File: src/rtl/router_reg.sv
// router_reg: datapath register stage of the 1x3 router.
//
// Sits directly downstream of the router control FSM and uses its one-hot
// state decodes to steer the byte presented to the destination FIFOs.
// It latches the packet header, parks one byte while the addressed FIFO is
// full, accumulates running parity and flags a parity mismatch.
//
// Ports:
//   clock          rising-edge clock
//   resetn         synchronous active-low reset
//   pkt_valid      source byte valid; drops on the parity byte
//   data_in        header ([WIDTH-1:2] length, [1:0] addr), payload, parity
//   fifo_full      full flag of the currently addressed FIFO
//   detect_add     FSM in DECODE_ADDRESS
//   lfd_state      FSM in LOAD_FIRST_DATA
//   ld_state       FSM in LOAD_DATA
//   laf_state      FSM in LOAD_AFTER_FULL
//   full_state     FSM in FIFO_FULL_STATE
//   rst_int_reg    FSM in CHECK_PARITY_ERROR
//   dout           byte written to the addressed FIFO
//   parity_done    parity byte has been forwarded to dout
//   low_pkt_valid  pkt_valid fell while in LOAD_DATA
//   err            received parity differs from computed parity
module router_reg #(
  parameter int unsigned WIDTH = 8
) (
  input  logic             clock,
  input  logic             resetn,
  input  logic             pkt_valid,
  input  logic [WIDTH-1:0] data_in,
  input  logic             fifo_full,
  input  logic             detect_add,
  input  logic             lfd_state,
  input  logic             ld_state,
  input  logic             laf_state,
  input  logic             full_state,
  input  logic             rst_int_reg,
  output logic [WIDTH-1:0] dout,
  output logic             parity_done,
  output logic             low_pkt_valid,
  output logic             err
);

  logic [WIDTH-1:0] dout_q, dout_d;
  logic [WIDTH-1:0] header_byte_q, header_byte_d;
  logic [WIDTH-1:0] hold_byte_q, hold_byte_d;
  logic [WIDTH-1:0] internal_parity_q, internal_parity_d;
  logic [WIDTH-1:0] packet_parity_q, packet_parity_d;
  logic             parity_done_q, parity_done_d;
  logic             low_pkt_valid_q, low_pkt_valid_d;
  logic             err_q, err_d;

  // Header and dout/hold steering.
  always_comb begin
    header_byte_d = header_byte_q;
    hold_byte_d   = hold_byte_q;
    dout_d        = dout_q;

    // Address 2'b11 has no destination FIFO, so such a header is ignored.
    if (detect_add && pkt_valid && (data_in[1:0] != 2'b11)) begin
      header_byte_d = data_in;
    end

    if (lfd_state) begin
      dout_d = header_byte_q;
    end else if (ld_state && !fifo_full) begin
      dout_d = data_in;
    end else if (ld_state && fifo_full) begin
      // Park the byte; it is replayed from hold_byte in LOAD_AFTER_FULL.
      hold_byte_d = data_in;
    end else if (laf_state) begin
      dout_d = hold_byte_q;
    end
  end

  // Parity accumulation and status flags.
  always_comb begin
    internal_parity_d = internal_parity_q;
    packet_parity_d   = packet_parity_q;
    low_pkt_valid_d   = low_pkt_valid_q;
    parity_done_d     = parity_done_q;
    err_d             = err_q;

    // A parked byte is folded in when it arrives, never again on replay.
    if (detect_add) begin
      internal_parity_d = '0;
    end else if (lfd_state) begin
      internal_parity_d = internal_parity_q ^ header_byte_q;
    end else if (ld_state && pkt_valid && !full_state) begin
      internal_parity_d = internal_parity_q ^ data_in;
    end

    if (detect_add) begin
      packet_parity_d = '0;
    end else if (ld_state && !pkt_valid) begin
      packet_parity_d = data_in;
    end

    // Set wins over clear.
    if (ld_state && !pkt_valid) begin
      low_pkt_valid_d = 1'b1;
    end else if (rst_int_reg) begin
      low_pkt_valid_d = 1'b0;
    end

    if (detect_add) begin
      parity_done_d = 1'b0;
    end else if (ld_state && !fifo_full && !pkt_valid) begin
      parity_done_d = 1'b1;
    end else if (laf_state && low_pkt_valid_q && !parity_done_q) begin
      // Parity byte was parked and is being replayed now.
      parity_done_d = 1'b1;
    end

    if (detect_add) begin
      err_d = 1'b0;
    end else if (rst_int_reg && parity_done_q && (internal_parity_q != packet_parity_q)) begin
      err_d = 1'b1;
    end
  end

  always_ff @(posedge clock) begin
    if (!resetn) begin
      dout_q        <= '0;
      header_byte_q <= '0;
      hold_byte_q   <= '0;
    end else begin
      dout_q        <= dout_d;
      header_byte_q <= header_byte_d;
      hold_byte_q   <= hold_byte_d;
    end
  end

  always_ff @(posedge clock) begin
    if (!resetn) begin
      internal_parity_q <= '0;
      packet_parity_q   <= '0;
    end else begin
      internal_parity_q <= internal_parity_d;
      packet_parity_q   <= packet_parity_d;
    end
  end

  always_ff @(posedge clock) begin
    if (!resetn) begin
      low_pkt_valid_q <= 1'b0;
      parity_done_q   <= 1'b0;
      err_q           <= 1'b0;
    end else begin
      low_pkt_valid_q <= low_pkt_valid_d;
      parity_done_q   <= parity_done_d;
      err_q           <= err_d;
    end
  end

  assign dout          = dout_q;
  assign parity_done   = parity_done_q;
  assign low_pkt_valid = low_pkt_valid_q;
  assign err           = err_q;

endmodule

File: config.mk
export PLATFORM = ihp-sg13g2
export DESIGN_NAME = router_reg
export DESIGN_NICKNAME = d
export VERILOG_FILES = /design/src/rtl/router_reg.sv
export SDC_FILE = /design/constraint.sdc
export NUM_CORES = 1
export LEC_CHECK = 0
export CAP_MARGIN = 30
export CORE_MARGIN = 25
export CORE_UTILIZATION = 30
export DETAILED_ROUTE_END_ITERATION = 8
export DONT_BUFFER_PORTS = 1
export GPL_ROUTABILITY_DRIVEN = 0
export PLACE_DENSITY_LB_ADDON = 0.08
export REMOVE_ABC_BUFFERS = 1
export SLEW_MARGIN = 25
export SYNTH_ARGS = -nofsm -noshare
export SYNTH_HDL_FRONTEND = slang
export SYNTH_SLANG_ARGS = --single-unit
File: constraint.sdc
create_clock -name clock -period 3.1 [get_ports clock]
set_clock_uncertainty 0.15 [all_clocks]
set_input_delay 0.465 -clock clock [delete_from_list [all_inputs] [get_ports clock]]
set_output_delay 0.465 -clock clock [all_outputs]
set_load 0.05 [all_outputs]
# Word-level counts from Yosys, hierarchy flattened
# Index checks and enable logic that the tools add are counted.
totals:
  ff_bits: 43
  input_bits: 18
  elab_cells: 49
op_classes:
  eq_ne: 3
  muxes: 10
  bitwise: 5
  n_reduce_logical: 23
op_table:
  columns: ["cell", "count"]
  rows:
  - ["8-bit 2-to-1 mux", 6]
  - ["8-bit bitwise XOR", 2]
  - ["1-bit logical AND", 12]
  - ["8-bit != test", 1]
  - ["2-bit nonzero test", 3]
  - ["1-bit logical NOT", 4]
  - ["1-bit 2-to-1 mux", 4]
  - ["3-bit by 2-bit != test with 1-bit output (second input constant)", 1]
  - ["1-bit NOT", 3]
  - ["3-bit AND reduction", 1]
  - ["3-bit nonzero test", 1]
  - ["2-bit != test (second input constant)", 1]
  - ["2-bit AND reduction", 1]
  - ["2-bit OR reduction", 1]

# Depth between registers and ports, before layout
# Gate-level depths: netlist (run 1).
logic_depth:
  word_depth: 4
  mapped_depth: 6
  depth_no_buf: 4

# Worst setup path after synthesis (run 1)
# Ideal clock, no wire load.
synth_timing:
  path_type: "in2reg"
  start: "input port lfd_state"
  end: "register internal_parity_q[7]"
  setup_time_ps: 124
  arrival_time_ps: 1044
  path_slack_ps: 1782
  path_stages: 6
  n_path_buf: 2
  path_cell_list: "buf_8 -> nor2b_2 -> buf_8 -> nand3_1 -> a21o_1 -> a21oi_2"
synth_via:
  elab_chain_cells: 1
synth_rtl:
  columns: ["element", "line", "text"]
  rows:
  - ["from (decl)", "33", "input logic lfd_state,"]
  - ["8-bit 2-to-1 mux or 2-bit nonzero test (tied branches)", null, null]
  - ["to (signal assigned)", "139", "internal_parity_q <= internal_parity_d;"]
  - ["to (decl)", "47", "logic [WIDTH-1:0] internal_parity_q, internal_parity_d;"]
# Several ways; a longest one is shown, not always the timed one.
# A chain may end at the register's enable or synchronous reset.

# Final worst setup path (run 1)
layout_timing:
  start: "input port ld_state"
  end: "register hold_byte_q[5]"
layout_via:
  elab_chain_cells: 3
layout_rtl:
  columns: ["element", "line", "text"]
  rows:
  - ["from (decl)", "34", "input logic ld_state,"]
  - ["1-bit logical AND", "66", "end else if (ld_state && !fifo_full) begin"]
  - ["1-bit NOT (no source line)", null, null]
  - ["3-bit AND reduction (no source line) *", null, null]
  - ["to (signal assigned)", "130", "hold_byte_q <= hold_byte_d;"]
  - ["to (decl)", "46", "logic [WIDTH-1:0] hold_byte_q, hold_byte_d;"]
# Mark *: on every way between the ends. The rest lies on a longest branch, timed or not.

==> implementation parameters, run 1 <==
Parameter                              Value

Setup path
  Critical path class    primary input to flop
  Crit path launch type    primary input
  Crit path buf inv count    3
  Depth of the worst register-to-register path    3
  Slowest cell delay on critical path    170 ps
  Endpoint arrival time on the critical path    1330 ps
  Crit path max fanout    8
  Category of cells accounting for the largest share of critical-path delay    buffers and inverters
  Required time at the worst-slack endpoint    3060 ps
  Cells traversed along the worst timing path    nor2b_2 -> buf_1 -> buf_1 -> buf_1 -> nand2_2 -> nand2_1 -> a21oi_1
  Cell mode on critical path    sg13g2_buf_1
  Path length in cells of the critical path    7
  Worst path slowest cell    sg13g2_buf_1
  Category of the worst setup path capture point    flop

Layout
  Antenna diode count    0
  Fill count    895
  Core occupancy in the finished layout    33.8%
  Number of nets in the finished design    303
  Fraction of final layout cells with drive strength greater than 1    4.86%
  Synth-to-layout area growth    9.54%

STA
  Final critical-path share of the clock period    44.3%
  Final Hold Vio Count    0
  Setup repair after global routing missed its margin    no
  Number of max-fanout violations in the final report    0
  Final number of setup-violating endpoints    0
  Transition time of the tightest slew-check pin    524 ps
  Remaining max-slew budget at the tightest pin    79.1%
  Minimum clock period after layout    1370 ps
  Maximum operating frequency    0.728 GHz
  Final sum of negative setup slack    0 ps
  Slew Limit Fails    0

Floorplan
  Tap Count    0
  I/O Pins    29
  Number of core rows    30
  Starting density of the core    30.9%
  Die ar.    0.0275 mm2
  Standard cell core area    0.0131 mm2
  Die extent in y    166 um
  Die width    166 um

Power and ir drop
  Leak    544 nW
  Largest voltage drop on the vdd net    0.00138 V
  Pwr per Cell Area    250 mW/mm2
  Total design power    1.10 mW

Routing
  Vias post-DR    1,610
  Number of nets with antenna violations after detailed routing    0
  Vias per std cell    5.59
  Routed wire per std cell    27.8 um
  Total length of routed Metal3 wires    3.72 mm
  Number of DRC violations after detailed-routing iteration 0    48
  DRC violation count after routing    0
  Final wirelength    8.02 mm
  Metal4 layer wire length in the routed design    16 um
  Iteration count of the initial detailed-routing pass    2
  Metal2 wire length    4.28 mm

Global route
  Metal4 Usage GRT    0%
  Pin count of the biggest net entering global routing    27
  Global routing usage summed across all routing layers    4.17%
  Antenna violations before repair    0
  Most used routing layer in global routing    Metal2
  Global-route wire length before repair    12.7 mm
  Residual overflow from global routing    0
  Metal3 Use GR    7.09%
  GR Layer Usage Metal2    9.87%
  Vias in the first global route    1,790

Synthesis
  Seq cells post-synth    43
  Gate Count Post-Synth    235
  Most area-hungry cell type in the Yosys netlist    sg13g2_dfrbpq_1
  Avg Synthesized Cell Area    17.2 um2
  Dominant cell by count in the synthesized netlist    sg13g2_dfrbpq_1
  Area of the mapped netlist    0.00403 mm2
  Sequential element share of the synthesized area    52.3%
  Main synth FF type    sg13g2_dfrbpq_1
  Post-synthesis cell type count    23
  Dominant cells by area after synthesis    sg13g2_dfrbpq_1 52%, sg13g2_nand2_1 7.4%, sg13g2_mux2_1 7.2%
  Number of warnings reported in the yosys synthesis log    1
  Portion of synthesized cell area occupied by the leading cell type    52.3%
  Leading cell types by count after synthesis    43 x sg13g2_dfrbpq_1, 41 x sg13g2_nand2_1, 26 x sg13g2_nand3_1

Clock tree
  Clock tree from TritonCTS    done
  Maximum clock path buffer count    2
  Clock Sink Count    43
  H-tree levels    3
  CTS Root Buffer Type    sg13g2_buf_4
  Hold buffer count at CTS    0
  Clock latency on the worst-skew pair    230 ps
  Number of buffers inserted during clock tree synthesis    9
  Count of instances resized after the clock tree is built    0
  Number of setup buffers added after CTS    0
  Clock-pin slew of the registers on the worst-case setup and hold paths    50 ps

Flow run
  Max-capacitance violation count    0

Placed design
  DP Wirelength    6.23 mm
  Count of input and output buffers    0

Outcome
  Status    finished clean

Worst hold path
  Classification of the worst-slack hold path    flop to flop
  Number of cells on the worst hold path    2
[worst paths after layout]
| path | start | end | slack, ps |
|---|---|---|---|
| setup / recovery | ld_state | hold_byte_q[5]$_SDFFE_PN0P_ | 1730 |
| hold / removal | hold_byte_q[0]$_SDFFE_PN0P_ | hold_byte_q[0]$_SDFFE_PN0P_ | 150 |
| setup reg to reg | low_pkt_valid$_SDFFE_PN0P_ | parity_done$_SDFFE_PP0P_ | 2150 |
| hold reg to reg | hold_byte_q[0]$_SDFFE_PN0P_ | hold_byte_q[0]$_SDFFE_PN0P_ | 150 |
[layout make-up]
cell class / instances / area (um2) / area share (%)
clock buffers: 9 / 131 / 2.96
clock inverters: 5 / 27.2 / 0.616
inverters: 5 / 27.2 / 0.616
multi-input cells: 175 / 1750 / 39.7
flip-flops and latches: 43 / 2110 / 47.7
tie cells: 43 / 312 / 7.07
repair buffers: 8 / 58.1 / 1.31
[sequential cells by signal, summed over array words and instances (netlist names)]
| name | flops |
|---|---|
| parity_done | 1 |
| hold_byte_q | 8 |
| low_pkt_valid | 1 |
| err | 1 |
| packet_parity_q | 8 |
| dout | 8 |
| header_byte_q | 8 |
| internal_parity_q | 8 |
[power breakdown]
group	switching (mW)	internal, mW	total, mW
Combinational	0.0352	0.0280	0.0632
Clock	0.136	0.112	0.248
Sequential	0.0210	0.772	0.793
[worst reg2reg max path, delay by kind of cell (launching register included)]
family          cells  stage delay [ps]
simple gates        1              120
compound gates      2              190
flops               1              370
[cells by family (layout without fill, tap and decap cells)]
group | after synthesis | in the layout | synth area share (%)
other | 1 | 43 | 0.180
buffers and inverters | 16 | 27 | 4.05
multiplexers | 16 | 16 | 7.20
AND/OR/NAND/NOR | 98 | 98 | 20.7
AO/OA/AOI/OAI | 53 | 53 | 12.8
flip-flops | 43 | 43 | 52.3
XOR/XNOR | 8 | 8 | 2.88
[per-stage QoR]
step	hold slack, ps	worst slack [ps]	area, um2	std cells
after floorplan	128	1770	4200	266
after global placement	140	1510	4260	274
after detailed placement	142	1490	4260	274
after CTS	156	1750	4420	288
after global routing	141	1680	4420	288
final	151	1730	4420	288
[per-layer routing]
layer   part of all wire [%]  vias to the layer above
Metal4                  0.20                        0
Metal3                    46                        8
Metal1                     -                      902
Metal2                    53                      700
Metal5                     0                        -
[placed cells by master (no fill, tap or decap), types with 8 or more instances in the layout]
master and count:
sg13g2_dfrbpq_1 43, sg13g2_tiehi 43, sg13g2_nand2_1 41, sg13g2_nand3_1 26, sg13g2_a21oi_1 25, sg13g2_o21ai_1 19
sg13g2_mux2_1 16, sg13g2_nand2b_1 12, sg13g2_inv_1 10, sg13g2_buf_4 9, sg13g2_and2_1 8, sg13g2_a21o_1 8
sg13g2_xnor2_1 8, sg13g2_buf_1 8
No activity file was read; power rests on OpenSTA's default activity.
==> inputs of run 2 (changes only) <==
clock period = 1.25 ns   (was 3.1 ns; I/O delays follow)
==> implementation parameters, run 2 (synthesized netlist as in run 1, its figures left out) <==
Parameter                              Value

Power and ir drop
  Pwr per Cell Area    586 mW/mm2
  Leak    534 nW
  Power dissipated by switching net loads    0.498 mW
  Sequential share of power    70.2%
  Total design power    2.79 mW
  Net Sw Frac    17.8%
  Largest voltage drop on the vdd net    0.00497 V
  Internal Power    2.30 mW
  Combinational power share    7.9%
  Clock network power share    21.9%

Global route
  Residual overflow from global routing    0
  Pin count of the biggest net entering global routing    18
  Global-route wire length before repair    13.2 mm
  Vias in the first global route    1,770
  Antenna violations before repair    0
  Global routing usage summed across all routing layers    4.45%

Routing
  DRC violation count after routing    0
  Vias per std cell    5.47
  Iteration count of the initial detailed-routing pass    4
  Final wirelength    9.16 mm
  Metal2 wire length    4.76 mm
  Total length of routed Metal3 wires    4.39 mm
  Number of DRC violations after detailed-routing iteration 0    74
  Vias post-DR    1,701
  Metal4 layer wire length in the routed design    7 um
  Number of nets with antenna violations after detailed routing    0
  Routed wire per std cell    29.5 um

Clock tree
  Clock tree from TritonCTS    done
  CTS Root Buffer Type    sg13g2_buf_4
  Maximum clock path buffer count    2
  H-tree levels    3
  Clock Sink Count    43
  Clock-pin slew of the registers on the worst-case setup and hold paths    50 ps
  Clock latency on the worst-skew pair    230 ps
  Number of buffers inserted during clock tree synthesis    9
  Number of setup buffers added after CTS    0

STA
  Final critical-path share of the clock period    97.2%
  Number of max-fanout violations in the final report    0
  Final Hold Vio Count    0
  Maximum operating frequency    0.823 GHz
  Minimum clock period after layout    1210 ps
  Setup repair after global routing missed its margin    no
  Final sum of negative setup slack    0 ps
  Setup ws final    35.6 ps
  Final number of setup-violating endpoints    0
  Slew Limit Fails    0
  Transition time of the tightest slew-check pin    486 ps
  Remaining max-slew budget at the tightest pin    80.6%

Layout
  Fraction of final layout cells with drive strength greater than 1    5.14%
  Commonest cells after routing, fill and taps aside    43 x sg13g2_dfrbpq_1, 43 x sg13g2_tiehi, 41 x sg13g2_nand2_1
  Antenna diode count    0
  Number of nets in the finished design    326
  Total area of sequential cells    0.00211 mm2
  Synth-to-layout area growth    18.2%
  Multi-input logic area    0.00175 mm2
  Fill count    854

Setup path
  Critical path class    primary input to flop
  Required time at the worst-slack endpoint    1200 ps
  Category of cells accounting for the largest share of critical-path delay    buffers and inverters
  Cell mode on critical path    sg13g2_dlygate4sd3_1
  Worst path slowest cell    sg13g2_dlygate4sd3_1
  Depth of the worst register-to-register path    4
  Crit path buf inv count    2
  Category of the worst setup path capture point    flop
  Endpoint arrival time on the critical path    1160 ps
  Slowest cell delay on critical path    390 ps
  Path length in cells of the critical path    5
  Crit path launch type    primary input
  Crit path max fanout    4
  Cells traversed along the worst timing path    dlygate4sd3_1 -> nor2b_1 -> dlygate4sd3_1 -> nand2_1 -> a21oi_1

Placed design
  DP Wirelength    6.08 mm
  Setup Slack @ Placement    33.1 ps
  Count of input and output buffers    0

Floorplan
  I/O Pins    29
  Number of core rows    30
  Die extent in y    166 um
  Starting density of the core    30.9%
  Die ar.    0.0275 mm2
  Tap Count    0
  Die width    166 um
  Standard cell core area    0.0131 mm2

Outcome
  Status    finished clean

Flow run
  Max-capacitance violation count    0

Worst hold path
  Classification of the worst-slack hold path    primary input to flop
  Number of cells on the worst hold path    3
==> run 2: cell count changes in the layout (fill, tap and decap cells not counted) <==
| cell | before | now |
|---|---|---|
| sg13g2_buf_1 | 8 | 11 |
| sg13g2_dlygate4sd3_1 | 0 | 18 |
| sg13g2_buf_8 | 0 | 1 |
| sg13g2_buf_2 | 0 | 1 |
==> run 2: final cells by class <==
| cell class | count | share of cell area, % |
|---|---|---|
| clock buffers | 9 | 2.74 |
| clock inverters | 5 | 0.571 |
| inverters | 5 | 0.571 |
| multi-input cells | 175 | 36.8 |
| flip-flops and latches | 43 | 44.2 |
| tie cells | 43 | 6.55 |
| repair buffers | 31 | 8.53 |
==> run 2: worst paths after layout <==
check                               startpoint                         endpoint  slack [ps]
min                                  lfd_state             dout[3]$_SDFFE_PN0P_           9
min reg2reg        hold_byte_q[7]$_SDFFE_PN0P_      hold_byte_q[7]$_SDFFE_PN0P_         150
max reg2reg  internal_parity_q[7]$_SDFFE_PP0P_                 err$_SDFFE_PP0P_         330
max                                  pkt_valid  packet_parity_q[1]$_SDFFE_PP0P_          40
==> run 2: what timing repair did <==
item,CTS,global route
resized for setup,0,1
endpoints found under the setup margin,0,16
hold buffers,15,3
endpoints found under the hold margin,31,4
==> run 2: power by group through the flow <==
stage / clock [mW] / sequential, mW / combinational, mW
floorplan: 0 / 1.98 / 0.123
global placement: 0 / 1.99 / 0.166
detailed placement: 0 / 1.99 / 0.166
CTS: 0.649 / 1.96 / 0.213
global route: 0.707 / 1.96 / 0.248
finish: 0.612 / 1.96 / 0.221
==> run 2: worst min-delay path, stage by stage <==
cell	delay, ps
sg13g2_nand2b_1	50
sg13g2_o21ai_1	60
sg13g2_o21ai_1	60
==> run 2: per-stage QoR <==
step           utilization (%)  area (um2)  hold slack [ps]  cells
4_1_cts                   36.0        4700            0.541    306
6_report                  36.5        4760             9.05    311
3_3_place_gp              32.9        4300              134    277
3_5_place_dp              32.9        4300              132    277
2_1_floorplan                -        4200              124    266
5_1_grt                   36.5        4760             1.00    311
==> run 2: per-layer routing <==
layer	vias up	global-route usage, %	share of wire, %
Metal5	-	0	0
Metal4	0	0	0.076
Metal3	6	7.67	48
Metal2	750	10.4	52
Metal1	945	-	-
==> inputs of run 3 (changes only) <==
CAP_MARGIN = 10   (was 30)
CORE_UTILIZATION = 45   (was 30)
==> implementation parameters, run 3 (synthesized netlist as in run 1, its figures left out) <==
Parameter                              Value

Routing
  Iteration count of the initial detailed-routing pass    4
  Number of DRC violations after detailed-routing iteration 0    86
  Final wirelength    8.28 mm
  Number of nets with antenna violations after detailed routing    0
  Routed wire per std cell    26.2 um
  Vias per std cell    5.60
  Vias post-DR    1,770
  DRC violation count after routing    0

Floorplan
  Standard cell core area    0.00853 mm2
  Die width    145 um
  I/O Pins    29
  Die extent in y    145 um
  Die ar.    0.0209 mm2
  Starting density of the core    47.2%
  Tap Count    0
  Number of core rows    24

Power and ir drop
  Clock network power share    21.6%
  Power dissipated by switching net loads    0.488 mW
  Pwr per Cell Area    578 mW/mm2
  Largest voltage drop on the vdd net    0.00343 V
  Combinational power share    8.0%
  Leak    246 nW
  Internal Power    2.30 mW
  Sequential share of power    70.3%
  Net Sw Frac    17.5%

STA
  Final sum of negative setup slack    0 ps
  Final critical-path share of the clock period    93.0%
  Final number of setup-violating endpoints    0
  Setup repair after global routing missed its margin    no
  Slew Limit Fails    0
  Remaining max-slew budget at the tightest pin    82.4%
  Maximum operating frequency    0.860 GHz
  Number of max-fanout violations in the final report    0
  Final worst hold slack    -2.59 ps
  Transition time of the tightest slew-check pin    440 ps
  Final Hold Vio Count    1
  Minimum clock period after layout    1160 ps

Global route
  Global routing usage summed across all routing layers    5.52%
  Residual overflow from global routing    0
  Vias in the first global route    1,810
  Antenna violations before repair    0
  Global-route wire length before repair    12.6 mm
  Pin count of the biggest net entering global routing    14

Flow run
  Max-capacitance violation count    0

Clock tree
  Clock Sink Count    43
  Clock latency on the worst-skew pair    240 ps
  Clock tree from TritonCTS    done
  Clock-pin slew of the registers on the worst-case setup and hold paths    50 ps
  Number of setup buffers added after CTS    0
  Maximum clock path buffer count    2
  H-tree levels    3
  CTS Root Buffer Type    sg13g2_buf_4
  Number of buffers inserted during clock tree synthesis    9

Worst hold path
  Classification of the worst-slack hold path    primary input to flop

Layout
  Fraction of final layout cells with drive strength greater than 1    4.75%
  Commonest cells after routing, fill and taps aside    43 x sg13g2_dfrbpq_1, 43 x sg13g2_tiehi, 41 x sg13g2_nand2_1
  Number of nets in the finished design    331
  Antenna diode count    0
  Synth-to-layout area growth    19.6%
  Final instance area    0.00482 mm2

Setup path
  Category of the worst setup path capture point    flop
  Worst R2R Setup Slack    310 ps
  Crit path max fanout    3
  Required time at the worst-slack endpoint    1210 ps
  Endpoint arrival time on the critical path    1120 ps
  Crit path launch type    primary input
  Critical path class    primary input to flop

Outcome
  Failing checks    hold timing
  Status    finished with violations

Placed design
  DP Wirelength    5.59 mm
  Count of input and output buffers    0
  Total cell area at the placement stage    0.00428 mm2
[run 3: per-layer routing]
| layer | global-route usage, % | share of wire [%] | wire (um) |
|---|---|---|---|
| Metal2 | 14.4 | 56 | 4650 |
| Metal4 | 0.321 | 2.5 | 211 |
| Metal5 | 0 | 0 | 0 |
| Metal3 | 8.14 | 41 | 3410 |
[run 3: stage by stage]
step | total power [mW] | setup slack [ps] | utilization, % | cells
2_1_floorplan | 2.11 | 194 | - | 266
3_3_place_gp | 2.15 | 60.2 | 50.2 | 277
3_5_place_dp | 2.15 | 67.6 | 50.2 | 277
4_1_cts | 2.80 | 95.1 | 55.7 | 310
5_1_grt | 2.90 | 60.5 | 56.5 | 316
6_report | 2.79 | 87.3 | 56.5 | 316
[run 3: worst paths after layout]
path	cells after the start	start	end
max	4	data_in[6]	hold_byte_q[6]$_SDFFE_PN0P_
min	3	lfd_state	internal_parity_q[4]$_SDFFE_PP0P_
max reg2reg	3	low_pkt_valid$_SDFFE_PN0P_	low_pkt_valid$_SDFFE_PN0P_
min reg2reg	2	hold_byte_q[6]$_SDFFE_PN0P_	hold_byte_q[6]$_SDFFE_PN0P_
[run 3: critical path, cell delays in order]
cell and delay, ps:
sg13g2_dlygate4sd3_1 410, sg13g2_nand3_1 80, sg13g2_dlygate4sd3_1 390, sg13g2_a21oi_1 60
[run 3: area by class of cell]
class                   instances  area [um2]
fillers                       506        3710
flip-flops and latches         43        2110
multi-input cells             175        1750
repair buffers                 36         463
tie cells                      43         312
clock buffers                   9         131
clock inverters                 5        27.2
inverters                       5        27.2
[run 3: power groups by stage]
stage                     combinational, mW  clock (mW)  sequential (mW)
final                                 0.224       0.603             1.96
after global routing                  0.248       0.689             1.96
after CTS                             0.215       0.620             1.96
after detailed placement              0.162           0             1.99
after global placement                0.160           0             1.99
after floorplan                       0.123           0             1.98
[run 3: repair_timing]
| item | 4_1_cts | 5_1_grt |
|---|---|---|
| resized for setup | 0 | 0 |
| endpoints found under the hold margin | 35 | 5 |
| hold buffers | 19 | 3 |
